--- src/rtl/instr_fetch_if.sv ---
`default_nettype none
// ============================================================================
// Module   : instr_fetch_if
// Brief    : Fetch-stage bus bundle covering the instruction-memory request and
//            response channel, the decode-side valid/ready, and redirect.
// Revision : 1.0 - initial release
// ============================================================================
interface instr_fetch_if;
    logic        o_imem_req;
    logic [31:0] o_imem_addr;
    logic        i_imem_rdy;
    logic        i_imem_rvalid;
    logic [31:0] i_imem_rdata;
    logic [31:0] o_instr;
    logic [31:0] o_pc;
    logic        o_instr_vld;
    logic        i_instr_rdy;
    logic        i_redirect;
    logic [31:0] i_redirect_pc;

    // master: the fetch stage itself; slave: memory + decode + branch unit
    modport master (
        output o_imem_req, o_imem_addr, o_instr, o_pc, o_instr_vld,
        input  i_imem_rdy, i_imem_rvalid, i_imem_rdata, i_instr_rdy,
        input  i_redirect, i_redirect_pc
    );

    modport slave (
        input  o_imem_req, o_imem_addr, o_instr, o_pc, o_instr_vld,
        output i_imem_rdy, i_imem_rvalid, i_imem_rdata, i_instr_rdy,
        output i_redirect, i_redirect_pc
    );
endinterface
`default_nettype wire

--- src/rtl/instr_fetch.sv ---
`default_nettype none
// ============================================================================
// Module   : instr_fetch
// Brief    : RV32I fetch stage. Owns the PC, issues word fetches, buffers
//            in-order responses in a DEPTH-entry FIFO toward decode, and
//            flushes on redirect while dropping stale in-flight responses.
// Revision : 1.0 - initial release
// ============================================================================
module instr_fetch #(
    parameter logic [31:0] RESET_PC = 32'h0000_0000,
    parameter int          DEPTH    = 2
) (
    input  wire logic     i_clk,
    input  wire logic     i_reset,
    instr_fetch_if.master bus
);
    localparam int                 c_PTR_W = $clog2(DEPTH);
    localparam int                 c_CNT_W = $clog2(2 * DEPTH + 1);
    localparam logic [c_CNT_W-1:0] c_DEPTH = c_CNT_W'(DEPTH);
    localparam logic [31:0]        c_NOP   = 32'h0000_0013;

    logic [31:0]        r_fetch_pc;
    logic [31:0]        r_resp_pc;
    logic [c_CNT_W-1:0] r_count;
    logic [c_CNT_W-1:0] r_inflight;
    logic [c_CNT_W-1:0] r_drop;
    logic [c_PTR_W-1:0] r_rd_ptr;
    logic [c_PTR_W-1:0] r_wr_ptr;
    logic [31:0]        r_fifo_pc    [DEPTH];
    logic [31:0]        r_fifo_instr [DEPTH];

    logic               w_vld;
    logic               w_handshake;
    logic               w_pop;
    logic               w_req;
    logic               w_accept;
    logic               w_discard;
    logic               w_push;
    logic [c_CNT_W-1:0] w_used;
    logic [31:0]        w_target;

    always_comb begin
        w_vld       = (r_count != '0);
        w_handshake = w_vld & bus.i_instr_rdy;
        w_pop       = w_handshake & ~bus.i_redirect;
        // A head leaving this cycle frees its slot for a new request, which is
        // what allows one instruction per cycle with only two entries.
        w_used      = r_count - c_CNT_W'(w_handshake) + r_inflight - r_drop;
        w_req       = i_reset & ~bus.i_redirect & (r_inflight < c_DEPTH) & (w_used < c_DEPTH);
        w_accept    = w_req & bus.i_imem_rdy;
        w_discard   = bus.i_imem_rvalid & (r_drop != '0);
        w_push      = i_reset & bus.i_imem_rvalid & ~w_discard & ~bus.i_redirect;
        w_target    = bus.i_redirect_pc & 32'hFFFF_FFFC;

        bus.o_imem_req  = w_req;
        bus.o_imem_addr = r_fetch_pc;
        bus.o_instr_vld = w_vld;
        bus.o_instr     = w_vld ? r_fifo_instr[r_rd_ptr] : c_NOP;
        bus.o_pc        = w_vld ? r_fifo_pc[r_rd_ptr] : 32'h0000_0000;
    end

    always_ff @(posedge i_clk) begin
        if (!i_reset) begin
            r_fetch_pc <= RESET_PC;
            r_resp_pc  <= RESET_PC;
            r_count    <= '0;
            r_inflight <= '0;
            r_drop     <= '0;
            r_rd_ptr   <= '0;
            r_wr_ptr   <= '0;
        end else begin
            r_inflight <= r_inflight + c_CNT_W'(w_accept) - c_CNT_W'(bus.i_imem_rvalid);
            if (bus.i_redirect) begin
                // Everything still outstanding after this cycle belongs to the old path
                r_fetch_pc <= w_target;
                r_resp_pc  <= w_target;
                r_count    <= '0;
                r_rd_ptr   <= '0;
                r_wr_ptr   <= '0;
                r_drop     <= r_inflight - c_CNT_W'(bus.i_imem_rvalid);
            end else begin
                if (w_accept) begin
                    r_fetch_pc <= r_fetch_pc + 32'd4;
                end
                if (w_discard) begin
                    r_drop <= r_drop - c_CNT_W'(1);
                end
                if (w_push) begin
                    r_resp_pc <= r_resp_pc + 32'd4;
                    r_wr_ptr  <= r_wr_ptr + c_PTR_W'(1);
                end
                if (w_pop) begin
                    r_rd_ptr <= r_rd_ptr + c_PTR_W'(1);
                end
                r_count <= r_count + c_CNT_W'(w_push) - c_CNT_W'(w_pop);
            end
        end
    end

    always_ff @(posedge i_clk) begin
        if (w_push) begin
            r_fifo_pc[r_wr_ptr]    <= r_resp_pc;
            r_fifo_instr[r_wr_ptr] <= bus.i_imem_rdata;
        end
    end
endmodule
`default_nettype wire

--- src/flat_wrapper.sv ---
// flat-port wrapper written by rule: the top's interface ports become plain ports
module instr_fetch_flat 
#(
    parameter logic [31:0] RESET_PC = 32'h0000_0000,
    parameter int          DEPTH    = 2
)
  (i_clk, i_reset, bus_o_imem_req, bus_o_imem_addr, bus_o_instr, bus_o_pc, bus_o_instr_vld, bus_i_imem_rdy, bus_i_imem_rvalid, bus_i_imem_rdata, bus_i_instr_rdy, bus_i_redirect, bus_i_redirect_pc);
  instr_fetch_if bus_i ();
  input  wire logic i_clk;
  input  wire logic i_reset;
  output wire logic [$bits(bus_i.o_imem_req)-1:0] bus_o_imem_req;
  output wire logic [$bits(bus_i.o_imem_addr)-1:0] bus_o_imem_addr;
  output wire logic [$bits(bus_i.o_instr)-1:0] bus_o_instr;
  output wire logic [$bits(bus_i.o_pc)-1:0] bus_o_pc;
  output wire logic [$bits(bus_i.o_instr_vld)-1:0] bus_o_instr_vld;
  input wire logic [$bits(bus_i.i_imem_rdy)-1:0] bus_i_imem_rdy;
  input wire logic [$bits(bus_i.i_imem_rvalid)-1:0] bus_i_imem_rvalid;
  input wire logic [$bits(bus_i.i_imem_rdata)-1:0] bus_i_imem_rdata;
  input wire logic [$bits(bus_i.i_instr_rdy)-1:0] bus_i_instr_rdy;
  input wire logic [$bits(bus_i.i_redirect)-1:0] bus_i_redirect;
  input wire logic [$bits(bus_i.i_redirect_pc)-1:0] bus_i_redirect_pc;
  assign bus_o_imem_req = bus_i.o_imem_req;
  assign bus_o_imem_addr = bus_i.o_imem_addr;
  assign bus_o_instr = bus_i.o_instr;
  assign bus_o_pc = bus_i.o_pc;
  assign bus_o_instr_vld = bus_i.o_instr_vld;
  assign bus_i.i_imem_rdy = bus_i_imem_rdy;
  assign bus_i.i_imem_rvalid = bus_i_imem_rvalid;
  assign bus_i.i_imem_rdata = bus_i_imem_rdata;
  assign bus_i.i_instr_rdy = bus_i_instr_rdy;
  assign bus_i.i_redirect = bus_i_redirect;
  assign bus_i.i_redirect_pc = bus_i_redirect_pc;
  instr_fetch #(.RESET_PC(RESET_PC), .DEPTH(DEPTH)) u_core (.i_clk(i_clk), .i_reset(i_reset), .bus(bus_i));
endmodule
--- config.mk ---
export PLATFORM = asap7
export DESIGN_NAME = instr_fetch_flat
export DESIGN_NICKNAME = d
export VERILOG_FILES = /design/src/rtl/instr_fetch_if.sv /design/src/rtl/instr_fetch.sv /design/src/flat_wrapper.sv
export SDC_FILE = /design/constraint.sdc
export NUM_CORES = 1
export LEC_CHECK = 0
export ABC_CLOCK_PERIOD_IN_PS = 890
export BUFFER_PORTS_ARGS = -buffer_cell BUFx2_ASAP7_75t_R
export CORE_UTILIZATION = 54
export CORNER = WC
export CTS_BUF_LIST = BUFx4_ASAP7_75t_R BUFx8_ASAP7_75t_R
export DETAILED_ROUTE_END_ITERATION = 8
export PLACE_DENSITY = 0.81
export SLEW_MARGIN = 30
export SYNTH_ARGS = -nofsm -noshare
export SYNTH_HDL_FRONTEND = slang
export SYNTH_SLANG_ARGS = --single-unit
--- constraint.sdc ---
# times in ps, capacitances in fF
create_clock -name i_clk -period 890 [get_ports i_clk]
set_clock_uncertainty 20 [all_clocks]
set_input_delay 89 -clock i_clk [delete_from_list [all_inputs] [get_ports i_clk]]
set_output_delay 89 -clock i_clk [all_outputs]
set_load 0.5 [all_outputs]
; After elaboration in Yosys (flattened, before gate mapping)
; Memory sizes are Yosys's and may differ from the RTL's. A register that Yosys moved wholly into a read port is not among the register bits.
; Index checks and enable logic that the tools add are counted.
[word_totals]
wordCells = 59
out_inout_bits = 98
regBits = 75
n_memories = 2
ram_bits = 128
input_bits = 70
[memory_table]
columns = memory, depth, word_bits, rd, rd_ports_with_merged_regs, write_ports, line_no
row1 = u_core.r_fifo_instr, 2, 32, 1, 1, 1, instr_fetch.sv:30  ; logic [31:0] r_fifo_instr [DEPTH];
row2 = u_core.r_fifo_pc, 2, 32, 1, 1, 1, instr_fetch.sv:29  ; logic [31:0] r_fifo_pc [DEPTH];
[op_classes]
n_lt_le_gt_ge = 2
addsub = 13
reduce_logical = 6
muxes = 14
bitwise = 13
[ops]
columns = op, count
row1 = $mux W32, 6
row2 = $add A32 B3 Y32 const B, 2
row3 = $sub A3 B1 Y3, 4
row4 = $and A1 B1 Y1, 10
row5 = $add A3 B1 Y3, 2
row6 = $lt A3 B2 Y1 const B, 2
row7 = $mux W1, 6
row8 = $mux W3, 2
row9 = $reduce_bool A2 Y1, 3
row10 = $reduce_bool A3 Y1, 2
row11 = $add A3 B3 Y3, 1
row12 = $not A1 Y1, 3
row13 = $sub A3 B1 Y3 const B, 1
row14 = $sub A3 B3 Y3, 1
row15 = $add A1 B1 Y1 const B, 2
row16 = $reduce_or A2 Y1, 1

; Logic depth before layout (Yosys ltp)
[depth]
word_depth = 10
ltp_mapped = 16
ltp_nobuf = 15

; Worst setup path after synthesis
; OpenSTA, ideal clock, no wires.
[synth_path]
path_type = flip-flop to flip-flop
start = register u_core.r_count[0]
end = register u_core.r_inflight[2]
synth_period_minus_slack_ps = 919.0
required_time_ps = 841.9
slack_ps = -29.0
arrival_ps = 870.9
n_path_buf = 1
setup_time_ps = 28.1
path_stages_with_launch = 15
path_cell_list = DFFHQNx1 -> NAND3x1 -> AND2x2 -> INVx1 -> FAx1 -> FAx1 -> AND2x2 -> OR5x1 -> NAND2x2 -> BUFx2 -> NAND2x1 -> FAx1 -> XNOR2x2 -> XNOR2x2 -> AND2x2
[synth_via]
elab_chain_len = 10
[synth_rtl]
columns = item, line_no
row1 = from (decl), instr_fetch.sv:24  ; logic [c_CNT_W-1:0] r_count;
row2 = from (signal assigned), instr_fetch.sv:95  ; r_count <= r_count + c_CNT_W'(w_push) - c_CNT_W'(w_pop);
row3 = $reduce_bool A3 Y1, instr_fetch.sv:43  ; w_vld = (r_count != '0);
row4 = $and A1 B1 Y1, instr_fetch.sv:44  ; w_handshake = w_vld & bus.i_instr_rdy;
row5 = $sub A3 B1 Y3 *, instr_fetch.sv:48  ; w_used = r_count - c_CNT_W'(w_handshake) + r_inflight - r_drop;
row6 = $add A3 B3 Y3 *, instr_fetch.sv:48
row7 = $sub A3 B3 Y3 *, instr_fetch.sv:48
row8 = $lt A3 B2 Y1 *, instr_fetch.sv:49  ; w_req = i_reset & ~bus.i_redirect & (r_inflight < c_DEPTH) & (w_used < c_DEPTH);
row9 = $and A1 B1 Y1 *, instr_fetch.sv:49
row10 = $and A1 B1 Y1 *, instr_fetch.sv:50  ; w_accept = w_req & bus.i_imem_rdy;
row11 = $add A3 B1 Y3 *, instr_fetch.sv:72  ; r_inflight <= r_inflight + c_CNT_W'(w_accept) - c_CNT_W'(bus.i_imem_rvalid);
row12 = $sub A3 B1 Y3 *, instr_fetch.sv:72
row13 = to (signal assigned), instr_fetch.sv:72
row14 = to (decl), instr_fetch.sv:25  ; logic [c_CNT_W-1:0] r_inflight;
; Mark *: on every way between the ends. The rest lies on a longest branch, timed or not.
; A chain may end at the register's enable or synchronous reset.

; Final worst setup path
[layout_path]
start = register u_core.r_count[2]
end = register u_core.r_fetch_pc[16] (netlist: u_core.bus.o_imem_addr[16])
[layout_via]
elab_chain_len = 9
[layout_rtl]
columns = item, line_no
row1 = $reduce_bool A3 Y1, instr_fetch.sv:43
row2 = $and A1 B1 Y1, instr_fetch.sv:44
row3 = $sub A3 B1 Y3 *, instr_fetch.sv:48
row4 = $add A3 B3 Y3 *, instr_fetch.sv:48
row5 = $sub A3 B3 Y3 *, instr_fetch.sv:48
row6 = $lt A3 B2 Y1 *, instr_fetch.sv:49
row7 = $and A1 B1 Y1 *, instr_fetch.sv:49
row8 = $and A1 B1 Y1 *, instr_fetch.sv:50
row9 = $reduce_bool A2 Y1 (no line) *, n/a
row10 = to (signal assigned), instr_fetch.sv:75  ; r_fetch_pc <= w_target;
row11 = to (signal assigned), instr_fetch.sv:83  ; r_fetch_pc <= r_fetch_pc + 32'd4;
row12 = to (decl), instr_fetch.sv:22  ; logic [31:0] r_fetch_pc;
; Marked as above.

==> impl_metrics.json <==
{
  "status": "finished, final reports clean",
  "die_w_um": 18.7,
  "synth_cell_types": 38,
  "rrSetupSlack_ps": 37,
  "multi_input_area_um2": 76.0,
  "syn_inst": 1218,
  "overflow": 0,
  "path_class": "reg2reg",
  "ys_top_cells_by_count": "DFFHQNx1, BUFx2, INVx1",
  "wl_per_cell_um": 1.97,
  "hp-class": "in2reg",
  "crit_fanout": 43,
  "coreArea_um2": 274,
  "crit_arrival_ps": 929,
  "drc": 0,
  "final_area_um2": 168,
  "layout-area-overhead-vs-synth_pct": 11.9,
  "drt_first_iter_violations": 383,
  "initial_core_util_pct": 54.9,
  "ys_async_sr_fraction_pct": 0,
  "slew_headroom_pct": 36.0,
  "ys_seq_area_share_pct": 38.0,
  "peakVddDrop_v": 0.00244,
  "power.density_nw_per_um2": 4400,
  "reg2regPathDepth": 11,
  "cts.root.buffer_cell": "BUFx4",
  "postCtsResizedCells": 0,
  "numClockSinks": 196,
  "diodes": 0,
  "layout-drive-gt1-share_pct": 40.7,
  "nFillCells": 1330,
  "max_cap_viol_count": 0,
  "seq_area_um2": 57.2,
  "clock.fmax_mhz": 1170,
  "cts_tree": "done",
  "final_hold_viol_count": 0,
  "yosys-top-cells-area": "DFFHQNx1, BUFx2, NAND2x1",
  "grt_max_degree": 64,
  "die_h_um": 18.7,
  "synth_warnings": 1,
  "cts_hold_buf": 48,
  "gp_congestion": 0.567,
  "netlist_area_um2": 150,
  "critPathLaunchType": "register",
  "ys_ff_latch": 196,
  "cts_buffer_depth": 2,
  "synth.avg_cell_area_um2": 0.124,
  "cp_top_family": "simple AND/OR/NAND/NOR gates",
  "dpl_cell_area_um2": 156,
  "period_share_pct": 95.8,
  "cts_max_level": 4,
  "clk_latency_ps": 121,
  "crit_chain": "NAND3x1, AND2x2, INVx2, FAx1, FAx1, AND2x2, OR5x1, NAND2x2, BUFx3, AND5x1, AO221x1",
  "dr.pass1.iters": 6,
  "period_minus_slack_ps": 853,
  "grt.total_usage_pct": 9.90,
  "min_from": "bus_i_imem_rdata[27]",
  "grt_setup_unrepaired": "no",
  "finalNetCount": 1410,
  "maxSlewViolCount": 0,
  "wirelength_um": 2890,
  "whs_endpoint": "u_core.r_fifo_instr[0][27]$_DFFE_PP_",
  "endpoint_kind": "register",
  "finalWorstSetupSlack_ps": 37.5,
  "synth.most_common_cell": "DFFHQNx1",
  "slowest_stage": "FAx1",
  "grt_pass1_vias": 9541,
  "viasPerCell": 7.25,
  "cts_setup_buffers": 0,
  "finalSetupViolCount": 0,
  "r2r_start": "u_core.r_count[2]$_SDFF_PP0_",
  "ios": 168,
  "drt.antenna.violating_nets": 0,
  "vias": 10700,
  "route.m4.wl_um": 352,
  "timing.rr.end": "u_core.bus.o_imem_addr[16]$_SDFFE_PN0P_",
  "total_power_mw": 0.741,
  "clk_pin_slew_worst_paths_ps": 33,
  "worst_pin_slew_ps": 205,
  "numCtsBuffers": 17,
  "wl_m2_um": 1130,
  "power_leakage_nw": 2080,
  "cpPeakStageDelay_ps": 113,
  "critical_path_buf_inv_count": 2,
  "cp-startpoint": "u_core.r_count[2]$_SDFF_PP0_",
  "rows": 61,
  "yosysTopAreaCell": "DFFHQNx1",
  "crit_required_ps": 966,
  "holdPathStages": 3,
  "yosysTopAreaCellShare_pct": 38.0,
  "hpwl_um": 2010,
  "grt_first_pass_wirelength_um": 4570,
  "wl_m3_um": 1340,
  "pre_cts_slack_ps": 44.5,
  "port_buffers": 161,
  "ys.flop_type": "DFFHQNx1",
  "dieArea_um2": 349,
  "hold_ws_ps": 7.89
}
layout by cell type (no fill, tap or decap), types with 3 or more instances in the layout:
| cell | netlist | routed |
|---|---|---|
| AND4x1 | 5 | 5 |
| INVx2 | 1 | 4 |
| XOR2x2 | 15 | 15 |
| AO31x2 | 3 | 3 |
| OR3x1 | 38 | 38 |
| BUFx3 | 5 | 6 |
| BUFx8 | 0 | 16 |
| BUFx2 | 157 | 239 |
| DFFHQNx1 | 196 | 194 |
| AO32x1 | 24 | 24 |
| AND2x2 | 79 | 79 |
| OR4x1 | 22 | 22 |
| XNOR2x2 | 18 | 18 |
| INVx1 | 113 | 111 |
| OR2x2 | 16 | 16 |
| NOR2x1 | 58 | 58 |
| NAND2x1 | 109 | 109 |
| AO21x1 | 99 | 99 |
| FAx1 | 5 | 5 |
| OAI21x1 | 11 | 11 |
| OA31x2 | 3 | 3 |
| OA211x2 | 66 | 66 |
| BUFx6f | 1 | 10 |
| AND5x1 | 7 | 7 |
| OA21x2 | 50 | 50 |
| AO221x1 | 12 | 12 |
| OR5x1 | 8 | 8 |
| TIELOx1 | 1 | 4 |
| AOI21x1 | 31 | 31 |
| AND3x1 | 43 | 43 |
| AO22x1 | 10 | 10 |
| CKINVDCx8 | 0 | 5 |
logic make-up (layout without fill, tap and decap cells):
logic type,after synthesis,after routing,synth area share (%)
AO/OA/AOI/OAI,314,314,22.9
AND/OR/NAND/NOR,390,390,23.5
other,1,4,0.0291
adder cells (fa/ha/maj),5,5,0.678
XOR/XNOR,33,33,3.52
buffers and inverters,279,405,11.5
flip-flops,196,196,38.0
per-layer routing:
layer  vias up  part of all wire [%]  GRT usage (%)
M1        4262                     -              -
M7           -                     0              0
M5           0                   2.5           2.30
M4          93                    12           3.34
M2        5636                    39           23.7
M3         663                    46           19.2
M6           0                     0              0
how the worst max path moves through the flow:
| stage | endpoint | slack [ps] | cells past startpoint |
|---|---|---|---|
| 2_1_floorplan | u_core.r_inflight[2]$_SDFF_PN0_ | -0.4 | 14 |
| 3_3_place_gp | u_core.bus.o_imem_addr[18]$_SDFFE_PN0P_ | 62 | 11 |
| 3_5_place_dp | u_core.bus.o_imem_addr[18]$_SDFFE_PN0P_ | 44 | 11 |
| 4_1_cts | u_core.bus.o_imem_addr[18]$_SDFFE_PN0P_ | 39 | 11 |
| 5_1_grt | u_core.bus.o_imem_addr[16]$_SDFFE_PN0P_ | 4 | 11 |
| 6_report | u_core.bus.o_imem_addr[16]$_SDFFE_PN0P_ | 37 | 11 |
state kept, by name (all words and copies together), names as in the netlist, named ones only:
| name | flops |
|---|---|
| u_core.r_drop | 3 |
| u_core.r_inflight | 3 |
| u_core.bus.o_imem_addr | 30 |
| u_core.r_wr_ptr | 1 |
| u_core.r_rd_ptr | 1 |
| u_core.r_fifo_instr | 64 |
| u_core.r_fifo_pc | 60 |
| u_core.r_count | 3 |
| u_core.r_resp_pc | 30 |
per-stage QoR:
stage	TNS [ps]	instances	utilization (%)
after floorplan	-0.384	1221	-
after global placement	0	1355	56.6
after detailed placement	0	1360	56.9
after CTS	0	1439	60.4
after global routing	0	1469	61.5
final	0	1469	61.5
power by group:
part | total [mW] | internal [mW] | switching, mW | leakage [nW]
clock network | 0.140 | 0.0589 | 0.0813 | 83.6
registers | 0.376 | 0.330 | 0.0456 | 567
logic | 0.224 | 0.134 | 0.0888 | 1430
final cells by class:
| type | instances | area share [%] |
|---|---|---|
| multi-input combinational | 742 | 45.1 |
| clock inverter | 14 | 1.86 |
| tie | 4 | 0.104 |
| tap | 122 | 2.11 |
| inverter | 114 | 2.99 |
| timing repair buffer | 260 | 12.1 |
| sequential | 196 | 34.0 |
| clock buffer | 17 | 1.72 |
worst reg2reg max path: stages, from the launching register on:
cell      delay, ps
DFFHQNx1        103
NAND3x1          43
AND2x2           47
INVx2            18
FAx1             94
FAx1            113
AND2x2           56
OR5x1            85
NAND2x2          29
BUFx3            89
AND5x1          100
AO221x1          32
No activity file was read; power rests on OpenSTA's default activity.
